**config.mk**
```make
export PLATFORM = ihp-sg13g2
export DESIGN_NAME = guard_recovery_ctrl
export DESIGN_NICKNAME = d
export VERILOG_FILES = /design/src/rtl/guard_recovery_ctrl_pkg.sv /design/src/rtl/guard_recovery_ctrl.sv
export SDC_FILE = /design/constraint.sdc
export NUM_CORES = 1
export LEC_CHECK = 0
export ABC_AREA = 1
export BUFFER_PORTS_ARGS = -buffer_cell sg13g2_buf_2
export CAP_MARGIN = 25
export CORE_MARGIN = 35
export CORE_UTILIZATION = 50
export CTS_CLUSTER_SIZE = 8
export DETAILED_ROUTE_END_ITERATION = 7
export PLACE_DENSITY = 0.69
export SYNTH_ARGS = -nofsm -noshare
export SYNTH_HDL_FRONTEND = slang
export SYNTH_SLANG_ARGS = --single-unit
```
**constraint.sdc**
```tcl
create_clock -name clk_i -period 1.14 [get_ports clk_i]
set_input_delay 0.057 -clock clk_i [delete_from_list [all_inputs] [get_ports clk_i]]
set_output_delay 0.057 -clock clk_i [all_outputs]
set_load 0.03 [all_outputs]
```
**src/rtl/guard_recovery_ctrl_pkg.sv**
```systemverilog
// -----------------------------------------------------------------------------
// guard_recovery_ctrl_pkg
//   Shared guard types: recovery FSM state encoding, default timeout
//   constants and the registered control-output bundle, plus the decode
//   from a state to its control-output values.
// -----------------------------------------------------------------------------
package guard_recovery_ctrl_pkg;

  localparam int unsigned DEF_RST_HOLD_CYCLES = 16;
  localparam int unsigned DEF_DRAIN_TIMEOUT   = 256;
  localparam int unsigned DEF_READY_TIMEOUT   = 256;
  localparam int unsigned DEF_CNT_WIDTH       = 10;
  localparam int unsigned DEF_EVT_WIDTH       = 8;

  typedef enum logic [2:0] {
    ST_IDLE     = 3'd0,
    ST_DRAIN    = 3'd1,
    ST_RESET    = 3'd2,
    ST_WAIT_RDY = 3'd3,
    ST_CLEAR    = 3'd4,
    ST_FAIL     = 3'd5
  } guard_state_e;

  // Control outputs of the recovery controller, held in one register.
  typedef struct packed {
    logic guard_ena;
    logic isolate;
    logic slv_rst;
    logic rst_stat;
    logic fail;
    logic busy;
  } guard_ctrl_t;

  // Control-output values that belong to a state. The FSM loads these into
  // its output register on the same edge it enters the state, so every
  // output is a flop with no input-to-output path.
  function automatic guard_ctrl_t state_outputs(input guard_state_e st);
    guard_ctrl_t o;
    // NOTE: everything defaults to 0 first, so each branch only names the
    // bits it raises and no path leaves a bit unassigned.
    o      = '0;
    o.busy = (st != ST_IDLE);
    case (st)
      ST_DRAIN:    o.isolate = 1'b1;
      ST_RESET:    begin
                     o.isolate = 1'b1;
                     o.slv_rst = 1'b1;
                   end
      ST_WAIT_RDY: o.isolate = 1'b1;
      ST_CLEAR:    begin
                     o.isolate  = 1'b1;
                     o.rst_stat = 1'b1;
                   end
      ST_FAIL:     begin
                     o.isolate = 1'b1;
                     o.slv_rst = 1'b1;
                     o.fail    = 1'b1;
                   end
      default:     o.guard_ena = 1'b1;  // ST_IDLE and unused encodings
    endcase
    return o;
  endfunction

endpackage

```
**src/rtl/guard_recovery_ctrl.sv**
```systemverilog
// -----------------------------------------------------------------------------
// guard_recovery_ctrl
//   Recovers a subordinate after its guard requests a reset: isolate and
//   drain in-flight traffic, hold the subordinate in reset, wait for it to
//   report ready, then pulse a status clear to the guard. A subordinate that
//   never becomes ready parks the controller in a sticky FAIL state.
//
// Ports
//   clk_i            clock, all state changes on the rising edge
//   rst_i            asynchronous active-high reset
//   guard_rst_req_i  reset request from the guard (honoured in IDLE only)
//   outstanding_i    transactions still in flight at the subordinate
//   slv_rdy_i        subordinate ready after reset
//   guard_ena_o      enables guard monitoring
//   isolate_o        blocks new AW/AR acceptance at the guard boundary
//   slv_rst_o        active-high reset to the subordinate
//   rst_stat_o       one-cycle reset-clear pulse to the guard
//   fail_o           sticky recovery failure
//   busy_o           controller outside IDLE
//   evt_cnt_o        completed recoveries, saturating at all ones
// -----------------------------------------------------------------------------
module guard_recovery_ctrl
  import guard_recovery_ctrl_pkg::*;
#(
  parameter int unsigned RstHoldCycles = DEF_RST_HOLD_CYCLES,
  parameter int unsigned DrainTimeout  = DEF_DRAIN_TIMEOUT,
  parameter int unsigned ReadyTimeout  = DEF_READY_TIMEOUT,
  parameter int unsigned CntWidth      = DEF_CNT_WIDTH,
  parameter int unsigned EvtWidth      = DEF_EVT_WIDTH
) (
  input  logic                clk_i,
  input  logic                rst_i,
  input  logic                guard_rst_req_i,
  input  logic                outstanding_i,
  input  logic                slv_rdy_i,
  output logic                guard_ena_o,
  output logic                isolate_o,
  output logic                slv_rst_o,
  output logic                rst_stat_o,
  output logic                fail_o,
  output logic                busy_o,
  output logic [EvtWidth-1:0] evt_cnt_o
);

  // Terminal counts at counter width; the counter restarts at 0 on every
  // state change and stops at these values, so it can never wrap.
  localparam logic [CntWidth-1:0] DrainLast = CntWidth'(DrainTimeout - 1);
  localparam logic [CntWidth-1:0] HoldLast  = CntWidth'(RstHoldCycles - 1);
  localparam logic [CntWidth-1:0] ReadyLast = CntWidth'(ReadyTimeout - 1);

  guard_state_e        r_state;
  logic [CntWidth-1:0] r_cnt;
  logic [EvtWidth-1:0] r_evt;
  guard_ctrl_t         r_ctrl;

  // NOTE: all state in this block uses non-blocking assignments so every
  // register samples the pre-edge values of the others.
  always_ff @(posedge clk_i or posedge rst_i) begin
    if (rst_i) begin
      r_state <= ST_IDLE;
      r_cnt   <= '0;
      r_evt   <= '0;
      r_ctrl  <= state_outputs(ST_IDLE);
    end else begin
      unique case (r_state)
        ST_IDLE: begin
          if (guard_rst_req_i) begin
            r_state <= ST_DRAIN;
            r_ctrl  <= state_outputs(ST_DRAIN);
            r_cnt   <= '0;
          end
        end

        ST_DRAIN: begin
          // Drained, or gave up waiting: reset the subordinate regardless.
          if (!outstanding_i || (r_cnt == DrainLast)) begin
            r_state <= ST_RESET;
            r_ctrl  <= state_outputs(ST_RESET);
            r_cnt   <= '0;
          end else begin
            r_cnt <= r_cnt + 1'b1;
          end
        end

        ST_RESET: begin
          if (r_cnt == HoldLast) begin
            r_state <= ST_WAIT_RDY;
            r_ctrl  <= state_outputs(ST_WAIT_RDY);
            r_cnt   <= '0;
          end else begin
            r_cnt <= r_cnt + 1'b1;
          end
        end

        ST_WAIT_RDY: begin
          // Ready wins over a timeout falling in the same cycle.
          if (slv_rdy_i) begin
            r_state <= ST_CLEAR;
            r_ctrl  <= state_outputs(ST_CLEAR);
            r_cnt   <= '0;
            // Counted as the status pulse is raised.
            if (r_evt != '1) r_evt <= r_evt + 1'b1;
          end else if (r_cnt == ReadyLast) begin
            r_state <= ST_FAIL;
            r_ctrl  <= state_outputs(ST_FAIL);
            r_cnt   <= '0;
          end else begin
            r_cnt <= r_cnt + 1'b1;
          end
        end

        ST_CLEAR: begin
          r_state <= ST_IDLE;
          r_ctrl  <= state_outputs(ST_IDLE);
        end

        ST_FAIL: begin
          // Parked until rst_i.
        end

        default: begin
          r_state <= ST_IDLE;
          r_ctrl  <= state_outputs(ST_IDLE);
          r_cnt   <= '0;
        end
      endcase
    end
  end

  assign guard_ena_o = r_ctrl.guard_ena;
  assign isolate_o   = r_ctrl.isolate;
  assign slv_rst_o   = r_ctrl.slv_rst;
  assign rst_stat_o  = r_ctrl.rst_stat;
  assign fail_o      = r_ctrl.fail;
  assign busy_o      = r_ctrl.busy;
  assign evt_cnt_o   = r_evt;

endmodule
```
* Yosys cells after proc, flatten, opt, wreduce, memory -nomap -nowiden *
Cells that the tools add are included.

storage, ports and cells
  output and inout bits = 14
  input port bits = 5
  word-level logic and storage cells = 50
  register bits = 27

cells by class
  muxes and demuxes = 18
  bitwise logic cells = 2
  equal/unequal tests = 12
  add/sub/neg operators = 2
  reductions and logical operators = 7

operators by type and width
  kind                                                   number
  2-to-1 mux 10 bit                                      5
  case mux 10 bit (5 select lines)                       1
  2-to-1 mux 6 bit                                       5
  case mux 6 bit (5 select lines)                        1
  2-to-1 mux 3 bit                                       5
  case mux 3 bit (5 select lines)                        1
  adder 10 x 1 -> 10 bit (second input constant)         1
  equality test 10 x 4 -> 1 bit (second input constant)  1
  equality test 10 x 8 -> 1 bit (second input constant)  1
  adder 8 x 1 -> 8 bit (second input constant)           1
  != test 8 bit (second input constant)                  1
  equality test 3 x 2 -> 1 bit (second input constant)   2
  equality test 3 bit (second input constant)            2
  != test 2 bit (second input constant)                  3
  AND reduction 5 bit                                    1
  equality test 3 x 1 -> 1 bit (second input constant)   1
  zero test 3 bit                                        1
  != test 3 bit (second input constant)                  1
  AND reduction 3 bit                                    1
  inverter 1 bit                                         2
  AND reduction 2 bit                                    1
  OR reduction 2 bit                                     1
  zero test 1 bit                                        1
  logical OR 1 bit                                       1

* Logic depth before layout (Yosys ltp) *
Gate-level depths: netlist (run 1).

  depth in word-level cells = 4
  mapped depth = 10
  depth with buffers taken out = 9

* Least setup slack after synthesis (run 1) *
Ideal clock, no wire load.

  path kind = reg2reg
  start = reg r_evt[0], in the netlist evt_cnt_o[0]
  end = reg r_evt[1], in the netlist evt_cnt_o[1]
  cell stages (with the launch flop) = 10
  required time = 1012 ps
  data arrival time = 1025 ps
  path buffers = 1
  slack = -13 ps
  cell sequence = dfrbpq_1 > nand3_1 > nor2_1 > nand2_1 > nor2_1 > nand2b_1 > nand2_1 > buf_8 > nand2_1 > o21ai_1

between the ends
  word-level cells in the longest chain between the ends = 2
  elaborated cells on any way between the ends = 3
  those cells by class = add/sub: 1; eq/ne: 1; reduce/logical: 1

ends and longest elaborated chain
  what                                                                          line                        text
  start: declaration                                                            guard_recovery_ctrl.sv:53   logic [EvtWidth-1:0] r_evt;
  start signal: assignment                                                      guard_recovery_ctrl.sv:102  if (r_evt != '1) r_evt <= r_evt + 1'b1;
  parallel branches: the longest is 2 deep, another holds adder 8 x 1 -> 8 bit  n/a

Several ways; the timed one is not identified.
A chain may end at the register's enable or synchronous reset.

* Worst setup path in the final report (run 1) *
  start = reg r_evt[1], in the netlist evt_cnt_o[1]
  end = reg r_evt[3], in the netlist evt_cnt_o[3]

The elaborated chain is that of the path after synthesis.

==> run metrics, run 1 <==
clock skew 0.005806 ns; Initial Util 0.5516; FF-to-FF End evt_cnt_o[3]; Vias 1172; Switch Pwr 1.040 mW; Peak Freq 945.5 MHz; cells after synthesis 167; die height 140.5 um; Min-Delay Path Class primary input to flop; Syn Std Cell Area 0.002484 sq mm; H-tree levels 2; fillers 242; sequential power share 0.524; period utilization 0.9277; initial antenna violation count 0; Power Total 3.247 mW; Clock Power Share 0.112; total CTS buffers 5; Crit Path Class flop to flop; Synth cell types 23; GRT Resource Usage Total 0.02896; die width 140.5 um; PD cells 1132 mW/mm^2; 1st-iter DRT viols 83; Routed WL 4.247 mm; Critical Path End Type flop; crit path to evt_cnt_o[3]; Worst-path clk slew 0.05 ns; final worst slack 0.08239 ns; root buffer cell buf_4; syn_area_per_cell 14.87 sq um; CTS tree built; ANT cells 0; placed cell count 195; commonest non-fill, non-tap cell in the layout nand2_1; drt drc 0; Final setup viols 0; FF+latch count, synth 26; Sw Share 0.3202; Routability Congestion 0.4938; critical path data arrival time 1.12 ns; measured slew at the worst slew-check pin 0.2379 ns; Net Count, Synth 172; P_int 2.207 mW; PortBufs 18; synth-to-layout area growth 15.49%; Initial DRT Pass Iterations 4; vias in the first global route 1143; first-pass GRT wire length 6.580 mm; average wire per standard cell 20.72 um; GR Overflow Total 0; Logic pwr share 0.364; Setup Slack @ Placement 0.003030 ns; register area share after synthesis 0.5128; clk buf depth 2; Final Hold Viols 0; Skew-Pair Late Insertion Delay 0.19 ns; Rows 17; VDD IR-drop max 0.01421 V; post-route cell area 0.002869 sq mm; R2R cell count 9; HPWL after detailed placement 3.294 mm; final non-filler cell total 205; crit path from evt_cnt_o[1]; largest net degree at the start of global routing 9; Core ar. 0.004503 sq mm; Routed Antenna Nets 0; Worst slew margin 0.9051; max-fanout violation count 0; Placed Area 0.002716 sq mm; Syn. warnings 1; Final Critical Period 1.058 ns; Max Cap Viol 0; commonest non-fill, non-tap cells in the layout nand2_1, nor2_1, dfrbpq_1, buf_2; Crit path required time 1.20 ns; Layout Nets 210; run status finished, final reports clean; # clock sinks 26; n_taps 0; # IOs 19; R2R Setup Slk 0.08 ns; CP Max Fanout 8; Setup crit start kind flop; CTS Hold Bufs 0; max-slew violations 0; predominant post-synthesis flop cell dfrbpq_1; worst reg2reg path startpoint evt_cnt_o[1]; Lkg Pwr 115.2 nW; fraction of layout cells with a size suffix above 1 0.2341; Vias/cell 5.717; DIE AREA 0.01973 sq mm
[worst max-delay path, cell delays in order (launching register included)]
cell and delay [ns]:
dfrbpq_2 0.21, nand3_1 0.13, nor2_2 0.11, nand2_2 0.07, nor2_2 0.06, nand2b_1 0.08, nand2_2 0.07, buf_8 0.09
nand2_1 0.05, o21ai_1 0.05
[registers in the layout, summed over array words and instances, names as in the netlist]
register	flops
guard_ena_o	1
evt_cnt_o	8
r_state	3
isolate_o	1
rst_stat_o	1
fail_o	1
r_cnt	10
slv_rst_o	1
[worst min path at each step]
stage | start | end | slack, ns | cells past startpoint
6_report | outstanding_i | r_cnt[4] | 0.15 | 4
5_1_grt | slv_rdy_i | fail_o | 0.16 | 5
4_1_cts | outstanding_i | r_cnt[4] | 0.15 | 4
3_5_place_dp | guard_ena_o | guard_ena_o | 0.29 | 2
3_3_place_gp | guard_ena_o | guard_ena_o | 0.28 | 2
2_1_floorplan | slv_rdy_i | fail_o | 0.21 | 3
[final cells by class]
type,instances,area (sq um),area share
clock inverter,2,10.89,0.003795
multi-input combinational,122,1096,0.3820
inverter,16,97.98,0.03416
sequential,26,1286,0.4484
timing repair buffer,34,304.8,0.1063
clock buffer,5,72.58,0.02530
[repair_timing]
| item | in CTS | in global routing |
|---|---|---|
| setup buffers | 0 | 4 |
| gates resized for setup | 1 | 13 |
| endpoints found under the setup margin | 5 | 24 |
| pin swaps | 0 | 5 |
[cell usage after synthesis (3+ instances only)]
| cell | number | share of area |
|---|---|---|
| nand4_1 | 6 | 0.026 |
| nor2_1 | 23 | 0.067 |
| nor3_1 | 9 | 0.033 |
| nand3_1 | 14 | 0.051 |
| dfrbpq_1 | 26 | 0.51 |
| nand2_2 | 3 | 0.013 |
| xnor2_1 | 6 | 0.035 |
| a21oi_1 | 4 | 0.015 |
| inv_1 | 14 | 0.031 |
| nand2_1 | 35 | 0.10 |
| nor2b_1 | 3 | 0.011 |
| nand2b_1 | 6 | 0.022 |
| o21ai_1 | 7 | 0.026 |
[through the flow]
stage	utilization	TNS, ns	hold slack, ns
final	0.6370	0	0.1540
after global routing	0.6370	-0.006118	0.1622
after CTS	0.6225	0	0.1549
after detailed placement	0.6031	0	0.2881
after global placement	0.6031	0	0.2831
after floorplan	-	0	0.2130
[power groups by stage]
stage | logic (mW) | registers, mW | clock network [mW]
after floorplan | 0.709 | 1.81 | 0
after detailed placement | 1.13 | 1.70 | 0
final | 1.18 | 1.70 | 0.363
after CTS | 1.14 | 1.69 | 0.370
after global placement | 1.12 | 1.70 | 0
after global routing | 1.30 | 1.72 | 0.401
[kinds of logic after synthesis]
| group | Yosys count | synth area share |
|---|---|---|
| flops | 26 | 0.5128 |
| compound gates | 11 | 0.04018 |
| xor+xnor | 8 | 0.04675 |
| buf+inv | 19 | 0.05625 |
| simple gates | 103 | 0.3440 |
[layer usage]
metal	vias up	routed length, um	track usage
Metal1	636	-	-
Metal3	26	1958	0.05127
Metal2	510	2192	0.06590
Metal5	-	0	0
Metal4	0	97	0
Power figures use the tool's default switching activity.
==> run 2, diff against run 1 <==
PLACE_DENSITY = 0.72   (was 0.69)
==> run 2 against run 1 <==
Via count increased by 0.94%. Combinational power about the same. Cell count increased by 0.49%. Non-clock buffer count increased by 1. Count of clock-buffer cells in the layout unchanged. Clock skew decreased by 0.0042 ns. First-iteration DRC count decreased by 4.8%. Die area unchanged. Hold slack got worse by 0.0045 ns. Register-to-register slack improved by 0.02 ns. Largest cell class unchanged. Largest power group unchanged.
==> run metrics, run 2 (synthesized netlist as in run 1, its figures left out) <==
Critical Path End Type flop; Switch Pwr 1.033 mW; R2R cell count 9; Initial Util 0.5516; Worst slew margin 0.9143; Lkg Pwr 116.6 nW; Metal2 WL 2.385 mm; ANT cells 0; Final Critical Period 1.042 ns; n_taps 0; H-tree levels 2; largest net degree at the start of global routing 9; Power Total 3.243 mW; Min-Delay Path Class primary input to flop; HPWL after detailed placement 3.401 mm; die height 140.5 um; Highest Signal Layer Metal4; period utilization 0.9143; Core ar. 0.004503 sq mm; critical-path cell list nand3_1, nor2_2, nand2_2, nor2_2, nand2b_1, nand2_2, buf_8, nand2_1, o21ai_1; Routed WL 4.321 mm; 1st-iter DRT viols 79; Metal4 Wirelength 102 um; Final setup viols 0; Initial DRT Pass Iterations 4; clk buf depth 2; critical path data arrival time 1.11 ns; routed wl Metal3 1.834 mm; Vias/cell 5.743; Clock Power Share 0.112; max incr delay on CP 0.22 ns; run status finished, final reports clean; Critical path buffers and inverters 1; PD cells 1122 mW/mm^2; total CTS buffers 5; Routed Antenna Nets 0; number of cells on the critical path 9; fillers 232; synth-to-layout area growth 16.36%; Reg with most FFs r_cnt; area occupied by multi-input gates 0.001096 sq mm; worst hold path depth 4; measured slew at the worst slew-check pin 0.2148 ns; max-fanout violation count 0; # clock sinks 26; Logic pwr share 0.359; P_int 2.209 mW; Layout Nets 211; clock skew 0.001604 ns; vias in the first global route 1159; Vias 1183; CP Max Fanout 8; commonest non-fill, non-tap cells in the layout nand2_1, nor2_1, buf_2; FF+latch area 0.001290 sq mm; CTS Hold Bufs 0; CTS tree built; Peak Freq 959.4 MHz; PortBufs 18; post-route cell area 0.002890 sq mm; Rows 17; VDD IR-drop max 0.02878 V; Crit path required time 1.20 ns; average wire per standard cell 20.98 um; placed cell count 195; GR Overflow Total 0; Skew-Pair Late Insertion Delay 0.19 ns; Placed Area 0.002716 sq mm; Routability Congestion 0.4927; Worst-path clk slew 0.05 ns; max reg flops 10; # IOs 19; fraction of layout cells with a size suffix above 1 0.2573; die width 140.5 um; Sw Share 0.3187; root buffer cell buf_4; CP top delay family simple AND/OR/NAND/NOR gates; GRT Resource Usage Total 0.03035; Fin Setup TNS 0 ns; DIE AREA 0.01973 sq mm; max-slew violations 0; Final Hold Viols 0; commonest non-fill, non-tap cell in the layout nand2_1; Max Cap Viol 0; sequential power share 0.528; final non-filler cell total 206; Setup crit start kind flop; Crit Path Class flop to flop; initial antenna violation count 0; tightest hold margin 0.1496 ns; drt drc 0; first-pass GRT wire length 6.890 mm; Slowest-stage cell, CP dfrbpq_2
## run 2: cell count changes in the layout (fill, tap and decap cells not counted), sizes merged
cell  previous run  this run
buf             39        40
## run 2: routing by layer
metal   GRT usage  vias up
Metal5          0        -
Metal3    0.04930       26
Metal4          0        0
Metal1          -      640
Metal2    0.07467      517
## run 2: cell type report
type | instances | share of cell area
Inverter | 16 | 0.03453
Sequential cell | 26 | 0.4463
Timing Repair Buffer | 35 | 0.1111
Clock inverter | 2 | 0.003766
Clock buffer | 5 | 0.02511
Multi-Input combinational cell | 122 | 0.3792
## run 2: timing repair
item / in CTS / in global routing
pin swaps: 0 / 9
resized for setup: 1 / 17
setup buffers: 1 / 3
setup endpoints to repair: 5 / 24
## run 2: path summary, 6_finish.rpt
check | start | end | slack (ns)
min in group asynchronous | rst_i | r_cnt[7] | 0.19
min | outstanding_i | r_cnt[4] | 0.15
max in group asynchronous | rst_i | r_state[2] | 0.67
min reg2reg | rst_stat_o | rst_stat_o | 0.31
max | evt_cnt_o[0] | evt_cnt_o[1] | 0.1
max reg2reg | evt_cnt_o[0] | evt_cnt_o[1] | 0.1
## run 2: power by group through the flow
stage,combinational [mW],sequential (mW),clock (mW)
after floorplan,0.709,1.81,0
after global placement,1.09,1.71,0
after detailed placement,1.09,1.72,0
after CTS,1.14,1.70,0.370
after global routing,1.30,1.73,0.403
final,1.17,1.71,0.364
## run 2: worst register-to-register path, stage by stage (launching register included)
cell,delay (ns)
dfrbpq_2,0.22
nand3_1,0.13
nor2_2,0.10
nand2_2,0.07
nor2_2,0.06
nand2b_1,0.07
nand2_2,0.07
buf_8,0.09
nand2_1,0.05
o21ai_1,0.05
## run 2: per-stage QoR
stage	worst slack, ns	util
global placement	0.03129	0.6031
global route	-0.008737	0.6418
detailed placement	0.0003456	0.6031
floorplan	0.001536	-
CTS	0.001348	0.6257
finish	0.09765	0.6418
==> run 3, diff against run 2 <==
PLACE_DENSITY = 0.77   (was 0.72)
REMOVE_ABC_BUFFERS = 1   (was not set)
==> run 3 against run 2 <==
Global-route usage increased by 0.060 points. Setup slack worse by 0.044 ns. Sequential power down 2%. Core utilization up 1.7 points. Cell count grew 6.8%. Count of clock-buffer cells in the layout stayed put. First-iteration DRC count is 5.1% higher. Non-clock buffer count up 14. Clock skew is 0.0042 ns higher. Combinational power is 11% higher. Hold slack improved by 0.0096 ns. Clock power barely moved. Largest cell class unchanged.
==> run metrics, run 3 (synthesized netlist as in run 1, its figures left out) <==
run status finished, final reports clean; HPWL after detailed placement 3.465 mm; area occupied by multi-input gates 0.001092 sq mm; Routed WL 4.718 mm; PortBufs 18; grt Metal3 use 0.04770; measured slew at the worst slew-check pin 0.2361 ns; H-tree levels 2; Routability Congestion 0.4919; commonest non-fill, non-tap cells in the layout nand2_1, buf_1, dfrbpq_1; Lkg Pwr 112.5 nW; grt Metal4 use 0; Critical path buffers and inverters 1; Max Cap Viol 0; Reg with most FFs r_cnt; Min-Delay Path Class primary input to flop; worst reg2reg path startpoint r_cnt[0]; Fin Setup TNS 0 ns; period utilization 0.9530; CTS tree built; vias in the first global route 1143; Slowest-stage cell, CP dfrbpq_1; GRT busiest layer Metal2; Final Critical Period 1.086 ns; Final Hold Viols 0; initial antenna violation count 0; ANT cells 0; Final setup viols 0; root buffer cell buf_4; critical-path cell list nand2_2, nor2_2, nand3_1, buf_1, nor4_1, nor2_1, nor2_1; final non-filler cell total 220; # clock sinks 26; clock skew 0.005805 ns; total CTS buffers 5; max incr delay on CP 0.22 ns; Switch Pwr 1.088 mW; Crit Path Class flop to flop; 1st-iter DRT viols 83; Skew-Pair Late Insertion Delay 0.19 ns; FF+latch area 0.001279 sq mm; Worst-path clk slew 0.05 ns; PD cells 1126 mW/mm^2; Clock Power Share 0.109; # IOs 19; synth-to-layout area growth 19.36%; commonest non-fill, non-tap cell in the layout nand2_1; GR Overflow Total 0; crit path to r_cnt[8]; first-pass GRT wire length 7.106 mm; R2R Setup Slk 0.05 ns; P_int 2.249 mW; clk buf depth 2; Placed Area 0.002729 sq mm; n_taps 0; Initial DRT Pass Iterations 4; post-route cell area 0.002965 sq mm; Critical Path End Type flop; Initial Util 0.5516; largest net degree at the start of global routing 9; max reg flops 10; GRT Resource Usage Total 0.03095; FF-to-FF End r_cnt[8]; CP Max Fanout 4; CP top delay family simple AND/OR/NAND/NOR gates; Rows 17; Layout Nets 225; Crit path required time 1.22 ns; Power Total 3.337 mW; crit path from r_cnt[0]; CP most frequent cell nor2_1; Setup crit start kind flop; sequential power share 0.500; fraction of layout cells with a size suffix above 1 0.1909; number of cells on the critical path 7; Vias/cell 5.859; VDD IR-drop max 0.01916 V; Vias 1289; placed cell count 197; Sw Share 0.3260; Post-Route Utilization 0.6583; max-fanout violation count 0; die width 140.5 um; die height 140.5 um; critical path data arrival time 1.17 ns; Worst slew margin 0.9058; R2R cell count 7; Routed Antenna Nets 0; drt drc 0; fillers 230; Metal2 Usage GRT 0.07940; Core ar. 0.004503 sq mm; average wire per standard cell 21.45 um; DIE AREA 0.01973 sq mm; Peak Freq 920.5 MHz; max-slew violations 0; Logic pwr share 0.391
## run 3: cell count changes in the layout (fill, tap and decap cells not counted), sizes merged
cell  before  now
buf       40   54
## run 3: worst min path at each step
stage	end	from	depth (start not counted)
floorplan	fail_o	slv_rdy_i	3
global placement	fail_o	fail_o	2
detailed placement	slv_rst_o	slv_rst_o	2
CTS	fail_o	slv_rdy_i	5
global route	fail_o	slv_rdy_i	5
finish	r_cnt[4]	outstanding_i	4
## run 3: area by class of cell
class                           instances  area share
Sequential cell                        26      0.4315
Multi-Input combinational cell        122      0.3684
Timing Repair Buffer                   49      0.1389
Inverter                               16     0.03305
Clock buffer                            5     0.02448
Clock inverter                          2    0.003672
## run 3: tightest hold or removal path, delay by kind of cell
kind,cells,cell delay (ns)
and+or+nand+nor,2,0.15
buffers and inverters,1,0.06
AOI/OAI and AO/OA,1,0.06
## run 3: metal layers
metal	vias to the layer above	wire length (um)
Metal3	42	1979
Metal1	665	-
Metal2	582	2516
Metal4	0	222
Metal5	-	0
## run 3: timing repair
item                       4_1_cts  5_1_grt
setup buffers                    9        8
setup endpoints to repair       13       21
pin swaps                        2        5
gates resized for setup          3        8
hold buffers                     0        0
## run 3: through the flow
step | hold WS (ns) | worst slack, ns
2_1_floorplan | 0.2137 | -0.04155
3_3_place_gp | 0.2828 | 0.009717
3_5_place_dp | 0.2859 | -0.03757
4_1_cts | 0.1546 | 0.004649
5_1_grt | 0.1709 | -0.04112
6_report | 0.1591 | 0.05360
## run 3: power groups by stage
stage | Clock (mW) | Sequential (mW) | Combinational (mW)
2_1_floorplan | 0 | 1.81 | 0.638
3_3_place_gp | 0 | 1.68 | 1.12
3_5_place_dp | 0 | 1.69 | 1.15
4_1_cts | 0.375 | 1.68 | 1.20
5_1_grt | 0.398 | 1.69 | 1.43
6_report | 0.364 | 1.67 | 1.30
